`src/rtl/mac_sequencer_pkg.sv`:
```
// Shared definitions for the multiply-accumulate sequencer: state encoding
// and pipeline depth between operand capture and accumulator update.
package mac_sequencer_pkg;

   // Default width of the job length / remaining-pair counter.
   localparam int CNT_W_DEFAULT = 4;

   // Operand capture -> product register -> accumulator register.
   localparam int PIPE_DEPTH = 2;

   typedef enum logic [2:0] {
      S_IDLE  = 3'd0,
      S_CLEAR = 3'd1,
      S_RUN   = 3'd2,
      S_DRAIN = 3'd3,
      S_DONE  = 3'd4
   } state_t;

endpackage

```
`src/rtl/mac_sequencer_down_counter.sv`:
```
// Remaining-pair counter: loads the job length, counts accepted pairs down
// and saturates at zero so it can never wrap.
module mac_sequencer_down_counter #(
   parameter int CNT_W = 4
) (
   input  logic             i_clk,
   input  logic             i_rst,
   input  logic             i_load,
   input  logic [CNT_W-1:0] i_load_val,
   input  logic             i_dec,
   output logic             o_zero,
   output logic             o_one
);

   logic [CNT_W-1:0] r_count;

   // Load has priority; decrement only while pairs remain.
   always_ff @(posedge i_clk or posedge i_rst) begin
      if (i_rst) begin
         r_count <= '0;
      end else if (i_load) begin
         r_count <= i_load_val;
      end else if (i_dec && (r_count != '0)) begin
         r_count <= r_count - CNT_W'(1);
      end
   end

   assign o_zero = (r_count == '0);
   assign o_one  = (r_count == CNT_W'(1));

endmodule

```
`src/rtl/mac_sequencer.sv`:
```
// Control FSM for the multiply-accumulate datapath. Accepts a job of N
// operand pairs via valid/ready, tracks them through the product and
// accumulator stages, and raises a held result handshake once the last
// product has landed in the accumulator.
module mac_sequencer
   import mac_sequencer_pkg::*;
#(
   parameter int CNT_W = CNT_W_DEFAULT
) (
   input  logic             i_clk,
   input  logic             i_rst,
   input  logic             i_start,
   input  logic [CNT_W-1:0] i_len,
   input  logic             i_in_valid,
   output logic             o_in_ready,
   output logic             o_en_op,
   output logic             o_en_prod,
   output logic             o_en_acc,
   output logic             o_acc_clr,
   output logic             o_out_valid,
   input  logic             i_out_ready,
   output logic             o_busy
);

   state_t                r_state;
   logic                  r_in_ready;
   logic                  r_acc_clr;
   logic                  r_out_valid;
   logic                  r_busy;
   logic [PIPE_DEPTH-1:0] r_pipe_v;

   logic w_transfer;
   logic w_load;
   logic w_rem_zero;
   logic w_rem_one;
   logic w_pipe_empty_next;

   // A pair moves only when the controller is ready and the source is valid.
   assign w_transfer = r_in_ready & i_in_valid;

   // Length is captured only when a start arrives in IDLE; starts while busy
   // never reach the counter.
   assign w_load = (r_state == S_IDLE) & i_start;

   // In DRAIN nothing new enters, so the pipe is empty after the coming edge
   // once every stage except the last is already clear. Leaving DRAIN on that
   // condition makes out_valid coincide with the accumulator holding the
   // final sum.
   assign w_pipe_empty_next = (r_pipe_v[PIPE_DEPTH-2:0] == '0);

   mac_sequencer_down_counter #(
      .CNT_W(CNT_W)
   ) u_rem (
      .i_clk      (i_clk),
      .i_rst      (i_rst),
      .i_load     (w_load),
      .i_load_val (i_len),
      .i_dec      (w_transfer),
      .o_zero     (w_rem_zero),
      .o_one      (w_rem_one)
   );

   // Valid-bit shift register shadowing the datapath pipeline; stall bubbles
   // travel through unchanged.
   always_ff @(posedge i_clk or posedge i_rst) begin
      if (i_rst) begin
         r_pipe_v <= '0;
      end else begin
         r_pipe_v <= {r_pipe_v[PIPE_DEPTH-2:0], w_transfer};
      end
   end

   // Job sequencing with outputs registered alongside the state transition.
   always_ff @(posedge i_clk or posedge i_rst) begin
      if (i_rst) begin
         r_state     <= S_IDLE;
         r_in_ready  <= 1'b0;
         r_acc_clr   <= 1'b0;
         r_out_valid <= 1'b0;
         r_busy      <= 1'b0;
      end else begin
         case (r_state)
            S_IDLE: begin
               if (i_start) begin
                  r_state   <= S_CLEAR;
                  r_acc_clr <= 1'b1;
                  r_busy    <= 1'b1;
               end
            end

            S_CLEAR: begin
               r_acc_clr <= 1'b0;
               if (w_rem_zero) begin
                  // Empty job: the cleared accumulator is the result.
                  r_state     <= S_DONE;
                  r_out_valid <= 1'b1;
               end else begin
                  r_state    <= S_RUN;
                  r_in_ready <= 1'b1;
               end
            end

            S_RUN: begin
               if (w_transfer && w_rem_one) begin
                  r_state    <= S_DRAIN;
                  r_in_ready <= 1'b0;
               end
            end

            S_DRAIN: begin
               if (w_pipe_empty_next) begin
                  r_state     <= S_DONE;
                  r_out_valid <= 1'b1;
               end
            end

            S_DONE: begin
               if (i_out_ready) begin
                  r_state     <= S_IDLE;
                  r_out_valid <= 1'b0;
                  r_busy      <= 1'b0;
               end
            end

            default: begin
               r_state     <= S_IDLE;
               r_in_ready  <= 1'b0;
               r_acc_clr   <= 1'b0;
               r_out_valid <= 1'b0;
               r_busy      <= 1'b0;
            end
         endcase
      end
   end

   assign o_in_ready  = r_in_ready;
   assign o_en_op     = w_transfer;
   assign o_en_prod   = r_pipe_v[0];
   assign o_en_acc    = r_pipe_v[PIPE_DEPTH-1];
   assign o_acc_clr   = r_acc_clr;
   assign o_out_valid = r_out_valid;
   assign o_busy      = r_busy;

endmodule

```
`config.mk`:
```
export PLATFORM = asap7
export DESIGN_NAME = mac_sequencer
export DESIGN_NICKNAME = d
export VERILOG_FILES = /design/src/rtl/mac_sequencer_pkg.sv /design/src/rtl/mac_sequencer_down_counter.sv /design/src/rtl/mac_sequencer.sv
export SDC_FILE = /design/constraint.sdc
export NUM_CORES = 1
export LEC_CHECK = 0
export BUFFER_PORTS_ARGS = -buffer_cell BUFx2_ASAP7_75t_R
export CAP_MARGIN = 20
export CORE_MARGIN = 1
export CORE_UTILIZATION = 58
export CORNER = TC
export DETAILED_ROUTE_END_ITERATION = 7
export PLACE_DENSITY = 0.84
export SKIP_CTS_REPAIR_TIMING = 1
export SYNTH_ARGS = -nofsm -noshare
export SYNTH_HDL_FRONTEND = slang
export SYNTH_HIERARCHICAL = 1
export SYNTH_MINIMUM_KEEP_SIZE = 0
export SYNTH_SLANG_ARGS = --single-unit
export TNS_END_PERCENT = 30
```
`constraint.sdc`:
```
# times in ps, capacitances in fF
create_clock -name i_clk -period 690 [get_ports i_clk]
set_input_delay 103.5 -clock i_clk [delete_from_list [all_inputs] [get_ports i_clk]]
set_output_delay 103.5 -clock i_clk [all_outputs]
set_load 2 [all_outputs]
```
==> results.tsv, run 1 <==
metric	value	unit
max-cap violation count	0	
placed cells	134	
drt first pass iters	2	
hold path endpoint	r_pipe_v[1]	
Slowest cell on crit path	DFFASRHQNx1	
R2R depth	5	
top post-synthesis cells by area	DFFASRHQNx1, AO21x1, INVx1, OA211x2, AND2x2	
worst vdd ir	2.49	mV
Antenna Nets Post-Route	0	
worst hold path type	flip-flop to flip-flop	
RSZ-0062 raised after global routing	false	
CTS tree	built	
GRT Total Usage	5.79	%
Hold Slack	58.5	ps
Worst-Margin Slew	78.5	ps
Crit Path Class	flip-flop to primary output	
hold path depth	1	
DP Worst Slack	411	ps
largest net degree at the start of global routing	12	
nets@finish	118	
vias in the first global route	723	
clock skew	2.80	ps
Arr. time, crit path	180	ps
first-pass GRT wire length	302	µm
setup slack, reg-to-reg	435	ps
cell taking the most area after synthesis	DFFASRHQNx1	
clk sinks	13	
worst setup margin	407	ps
crit path cell chain	INVx2 > AND2x2 > BUFx2	
CP required	587	ps
Final Setup Violations	0	
Clock Latency Late Sink	41	ps
pwr/cell area	9050	nW/µm²
P&R area growth vs syn	20.5	%
PortBufs	15	
count of pins over their slew limit	0	
Die Ht	6.36	µm
WL/cell	1.27	µm
Syn Inst Count	81	
starting DRC count in detailed routing	2	
Inserted Clock Buffers	3	
Leak	0.00812	µW
initial core utilization	63.1	%
# fillers	93	
clock tree root buffer cell	BUFx2	
post-DP HPWL	143	µm
syn avg cell area	0.136	µm²
utilization after layout	76.0	%
vias post-DR	792	
crit end category	primary output	
status	finished clean	
final period utilization	41.1	%
Remaining DRCs	0	
hold_sp	r_pipe_v[0]	
Chip Width	6.36	µm
io pins	16	
crit-path max cell delay	63	ps
GP Congestion	0.514	
crit start category	flip-flop	
ANT cells	0	
Std-Cell Rows	15	
#FFs+latches synth	13	
Reg-to-Reg Start	r_state[0]	
relative slew slack	75.5	%
Finished Layout Cells	138	
Seq/Total Area, Yosys	44.6	%
Total Wirelength	175	µm
Crit Path Max Fanout	7	
GRT overflow	0	
total number of yosys warnings	33	
Clock transition at path regs	23	ps
die area	40.5	µm²
r2r endpoint	u_rem/r_count[1]	
depth of the CTS H-tree	1	
share of cells above drive strength 1	37.0	%
Hold Vio Cnt, Final	0	
Via density	5.74	
Setup TNS	0	ps
Fmax	3530	MHz
top cell type's share of synthesized area	44.6	%
library cells used by synthesis	29	
core footprint	17.5	µm²
clock buffer depth	2	
Syn Std Cell Area	11.0	µm²
min cycle time layout	283	ps
synthesized netlist by cell type (all sizes together):
| master | n |
|---|---|
| INV | 19 |
| DFFASRHQN | 13 |
| AO21 | 10 |
| AND2 | 4 |
| AND3 | 4 |
| OA211 | 4 |
| AND4 | 3 |
| BUF | 3 |
| AO22 | 2 |
| AO32 | 2 |
| AOI21 | 2 |
| NAND2 | 2 |
| NAND3 | 2 |
| NOR2 | 2 |
| OR2 | 2 |
| OR3 | 2 |
| TIEHI | 2 |
| AO221 | 1 |
| OAI22 | 1 |
| OR4 | 1 |
sequential cells by signal, summed over array words and instances (netlist names):
register,count
u_rem/r_count,4
r_state,3
r_pipe_v,2
o_acc_clr,1
o_busy,1
o_in_ready,1
o_out_valid,1
cells in the final DEF (no fill, tap or decap), types with 2 or more instances in the layout:
cell type and count:
AND2x2 4, INVx4 2, AOI21x1 2, OR2x2 2, DFFASRHQNx1 13, AND3x1 3, INVx1 16, NAND3x1 2
NOR2x1 2, AO22x1 2, NAND2x1 2, TIEHIx1 13, AO21x1 9, BUFx2 19, OA211x2 4, AND4x2 2
critical path: cells and delay by family (launching register included):
family	cells	cell delay [ps]
flip-flops	1	63
AND/OR/NAND/NOR	1	32
buffers and inverters	2	43
power breakdown:
| part | internal (µW) | leakage, µW | switching, µW |
|---|---|---|---|
| sequential | 35.4 | 0.00221 | 11.2 |
| combinational | 31.9 | 0.00563 | 29.0 |
| clock | 5.88 | 0.000273 | 7.02 |
metrics by stage:
stage	total power, µW	area, µm²
2_1_floorplan	103	11.5
3_3_place_gp	107	13.0
3_5_place_dp	108	13.0
4_1_cts	120	13.3
5_1_grt	125	13.3
6_report	120	13.3
how the worst max path moves through the flow:
stage / start / end / cells after the start
floorplan: r_state[0] / u_rem/r_count[0] / 6
global placement: i_in_valid / o_en_op / 3
detailed placement: i_in_valid / o_en_op / 3
CTS: o_in_ready / o_en_op / 3
global route: o_in_ready / o_en_op / 3
finish: o_in_ready / o_en_op / 3
layer usage:
layer	wire, µm	global-route usage [%]
M4	13	2.04
M3	82	10.4
M6	0	0
M5	4	2.09
M7	0	0
M2	74	14.1
cells by family (layout without fill, tap and decap cells):
family | count (synthesis) | in the layout | share of synthesized area [%]
simple gates | 22 | 22 | 19.9
buf+inv | 22 | 38 | 12.8
compound gates | 22 | 22 | 21.8
other cells | 2 | 13 | 0.793
flops | 13 | 13 | 44.6
area by class of cell:
class | instances | area [µm²] | share of cell area [%]
tie cells | 13 | 0.569 | 4.28
inverters | 19 | 0.933 | 7.02
flip-flops and latches | 13 | 4.93 | 37.1
multi-input cells | 44 | 4.61 | 34.6
well taps | 30 | 0.875 | 6.58
clock buffers | 4 | 0.292 | 2.19
repair buffers | 15 | 1.09 | 8.22
(Power assumes the default switching activity.)
==> inputs of run 2 (changes only) <==
--- a/config.mk
+++ b/config.mk
@@ -8,10 +8,10 @@
 export BUFFER_PORTS_ARGS = -buffer_cell BUFx2_ASAP7_75t_R
 export CAP_MARGIN = 20
 export CORE_MARGIN = 1
-export CORE_UTILIZATION = 58
+export CORE_UTILIZATION = 54
 export CORNER = TC
 export DETAILED_ROUTE_END_ITERATION = 7
-export PLACE_DENSITY = 0.84
+export PLACE_DENSITY = 0.79
 export SKIP_CTS_REPAIR_TIMING = 1
 export SYNTH_ARGS = -nofsm -noshare
 export SYNTH_HDL_FRONTEND = slang
==> constraint.sdc (replaced) <==
# times in ps, capacitances in fF
create_clock -name i_clk -period 270 [get_ports i_clk]
set_input_delay 40.5 -clock i_clk [delete_from_list [all_inputs] [get_ports i_clk]]
set_output_delay 40.5 -clock i_clk [all_outputs]
set_load 2 [all_outputs]
==> run 2 against run 1 <==
Net effect: critical path depth up 3; largest power group unchanged; sequential share of layout area down 1.5 points; highest routed layer unchanged; first-iteration DRC count rose to 14 times the previous value; register-to-register slack worse by 400 ps.
==> results.tsv, run 2 (synthesis results as in run 1) <==
metric	value	unit	change
status	finished clean		unchanged
Reg-to-Reg Start	u_rem/r_count[1]		was r_state[0]
Leak	0.00882	µW	was 0.00812 µW
Chip Width	6.52	µm	was 6.36 µm
io pins	16		unchanged
Fmax	4220	MHz	
count of pins over their slew limit	0		unchanged
GP Congestion	0.502		was 0.514
Crit Path Max Fanout	4		was 7
RSZ-0062 raised after global routing	false		unchanged
Hold Vio Cnt, Final	0		unchanged
vias in the first global route	773		was 723
worst vdd ir	6.99	mV	was 2.49 mV
Setup TNS	0	ps	unchanged
die area	42.5	µm²	was 40.5 µm²
DR WL M3	96	µm	was 82 µm
Clk pwr share	10.3	%	was 10.7%
share of cells above drive strength 1	40.4	%	was 37.0%
worst hold path type	input pin to flip-flop		was flip-flop to flip-flop
sequential share of power	33.1	%	was 38.7%
hold_sp	i_len[0]		was r_pipe_v[0]
setup slack, reg-to-reg	33	ps	was 435 ps
P&R area growth vs syn	25.6	%	was 20.5%
M4 wire len	20	µm	was 13 µm
starting DRC count in detailed routing	28		was 2
nets@finish	124		was 118
largest reg by FF count	u_rem/r_count		unchanged
crit end category	flip-flop		was primary output
clock tree root buffer cell	BUFx2		unchanged
PortBufs	15		unchanged
Total Wirelength	196	µm	was 175 µm
Crit Path Class	flip-flop to flip-flop		was flip-flop to primary output
Arr. time, crit path	261	ps	was 180 ps
GRT Total Usage	5.87	%	was 5.79%
most frequent cells in the layout	BUFx2, INVx1, DFFASRHQNx1, TIEHIx1, AO21x1		unchanged
post-DP HPWL	157	µm	was 143 µm
CP required	295	ps	was 587 ps
post-route cell area	13.9	µm²	was 13.3 µm²
switching power	126	µW	was 47.2 µW
GRT overflow	0		unchanged
relative slew slack	76.1	%	was 75.5%
Via density	5.85		was 5.74
r2r endpoint	r_state[2]		was u_rem/r_count[1]
pwr/cell area	23300	nW/µm²	was 9050 nW/µm²
min cycle time layout	237	ps	
biggest regs	u_rem/r_count (4), r_state (3), r_pipe_v (2)		unchanged
sw frac	38.9	%	was 39.2%
final period utilization	87.7	%	
Clock Latency Late Sink	42	ps	was 41 ps
Combinational Power Share	56.6	%	was 50.5%
initial core utilization	57.0	%	was 63.1%
hold path endpoint	u_rem/r_count[0]		was r_pipe_v[1]
Final Setup Violations	0		unchanged
hold path depth	3		was 1
Post-Place Cell Area	13.5	µm²	was 13.0 µm²
Die Ht	6.52	µm	was 6.36 µm
Antenna Nets Post-Route	0		unchanged
Routed M2 length	69	µm	was 74 µm
drt first pass iters	2		unchanged
core footprint	19.4	µm²	was 17.5 µm²
Design Power	324	µW	was 120 µW
vias post-DR	854		was 792
largest net degree at the start of global routing	10		was 12
R2R depth	6		was 5
CTS tree	built		unchanged
Int Pwr	198	µW	was 73.2 µW
clock buffer depth	2		unchanged
Worst-Margin Slew	76.6	ps	was 78.5 ps
depth of the CTS H-tree	1		unchanged
Inserted Clock Buffers	3		unchanged
clk sinks	13		unchanged
Remaining DRCs	0		unchanged
first-pass GRT wire length	315	µm	was 302 µm
WL/cell	1.34	µm	was 1.27 µm
clock skew	3.19	ps	was 2.80 ps
max-cap violation count	0		unchanged
crit start category	flip-flop		unchanged
worst setup margin	33.2	ps	was 407 ps
commonest non-fill, non-tap cell in the layout	BUFx2		unchanged
max reg flops	4		unchanged
# fillers	113		was 93
ANT cells	0		unchanged
DP Worst Slack	40.1	ps	was 411 ps
Clock transition at path regs	25	ps	was 23 ps
Std-Cell Rows	16		was 15
[run 2: power by group through the flow]
stage / sequential (µW) / combinational (µW) / clock (µW)
3_3_place_gp: 108 / 180 / 0
4_1_cts: 107 / 183 / 32.9
5_1_grt: 108 / 191 / 35.1
3_5_place_dp: 109 / 182 / 0
2_1_floorplan: 111 / 151 / 0
6_report: 107 / 183 / 33.4
[run 2: area by class of cell]
cell class | count | area [µm²] | share of cell area, %
Clock buffer | 4 | 0.292 | 2.10
Inverter | 19 | 0.933 | 6.73
Multi-Input combinational cell | 44 | 4.61 | 33.2
Sequential cell | 13 | 4.93 | 35.5
Tap cell | 32 | 0.933 | 6.73
Tie cell | 13 | 0.569 | 4.10
Timing Repair Buffer | 21 | 1.60 | 11.6
[run 2: how the worst max path moves through the flow]
stage                           startpoint          endpoint  slack [ps]  cells after the start
after global placement    u_rem/r_count[1]        r_state[2]          43                      6
final                     u_rem/r_count[1]        r_state[2]          33                      6
after floorplan                 r_state[0]  u_rem/r_count[0]          25                      6
after CTS                 u_rem/r_count[1]       o_out_valid          36                      6
after global routing      u_rem/r_count[1]       o_out_valid          27                      6
after detailed placement  u_rem/r_count[1]       o_out_valid          40                      6
[run 2: worst max-delay path, cell delays in order, from the launching register on]
cell and delay [ps]:
DFFASRHQNx1 74, AND3x1 39, AND2x2 24, INVx1 12
NAND2x1 15, AND4x2 38, AO21x1 17
[run 2: layer usage]
metal	vias up	share of wire [%]	GRT usage [%]
M1	322	-	-
M5	0	4.6	2.66
M7	-	0	0
M2	463	35	12.9
M6	0	0	0
M4	13	10	2.00
M3	56	49	11.2
[run 2: stage by stage]
step / hold WS (ps) / instances / util [%]
after floorplan: 28.0 / 92 / -
after global placement: 48.4 / 141 / 69.7
after detailed placement: 48.9 / 141 / 69.7
after CTS: 0.0380 / 145 / 71.2
after global routing: 13.6 / 146 / 71.6
final: 13.3 / 146 / 71.6
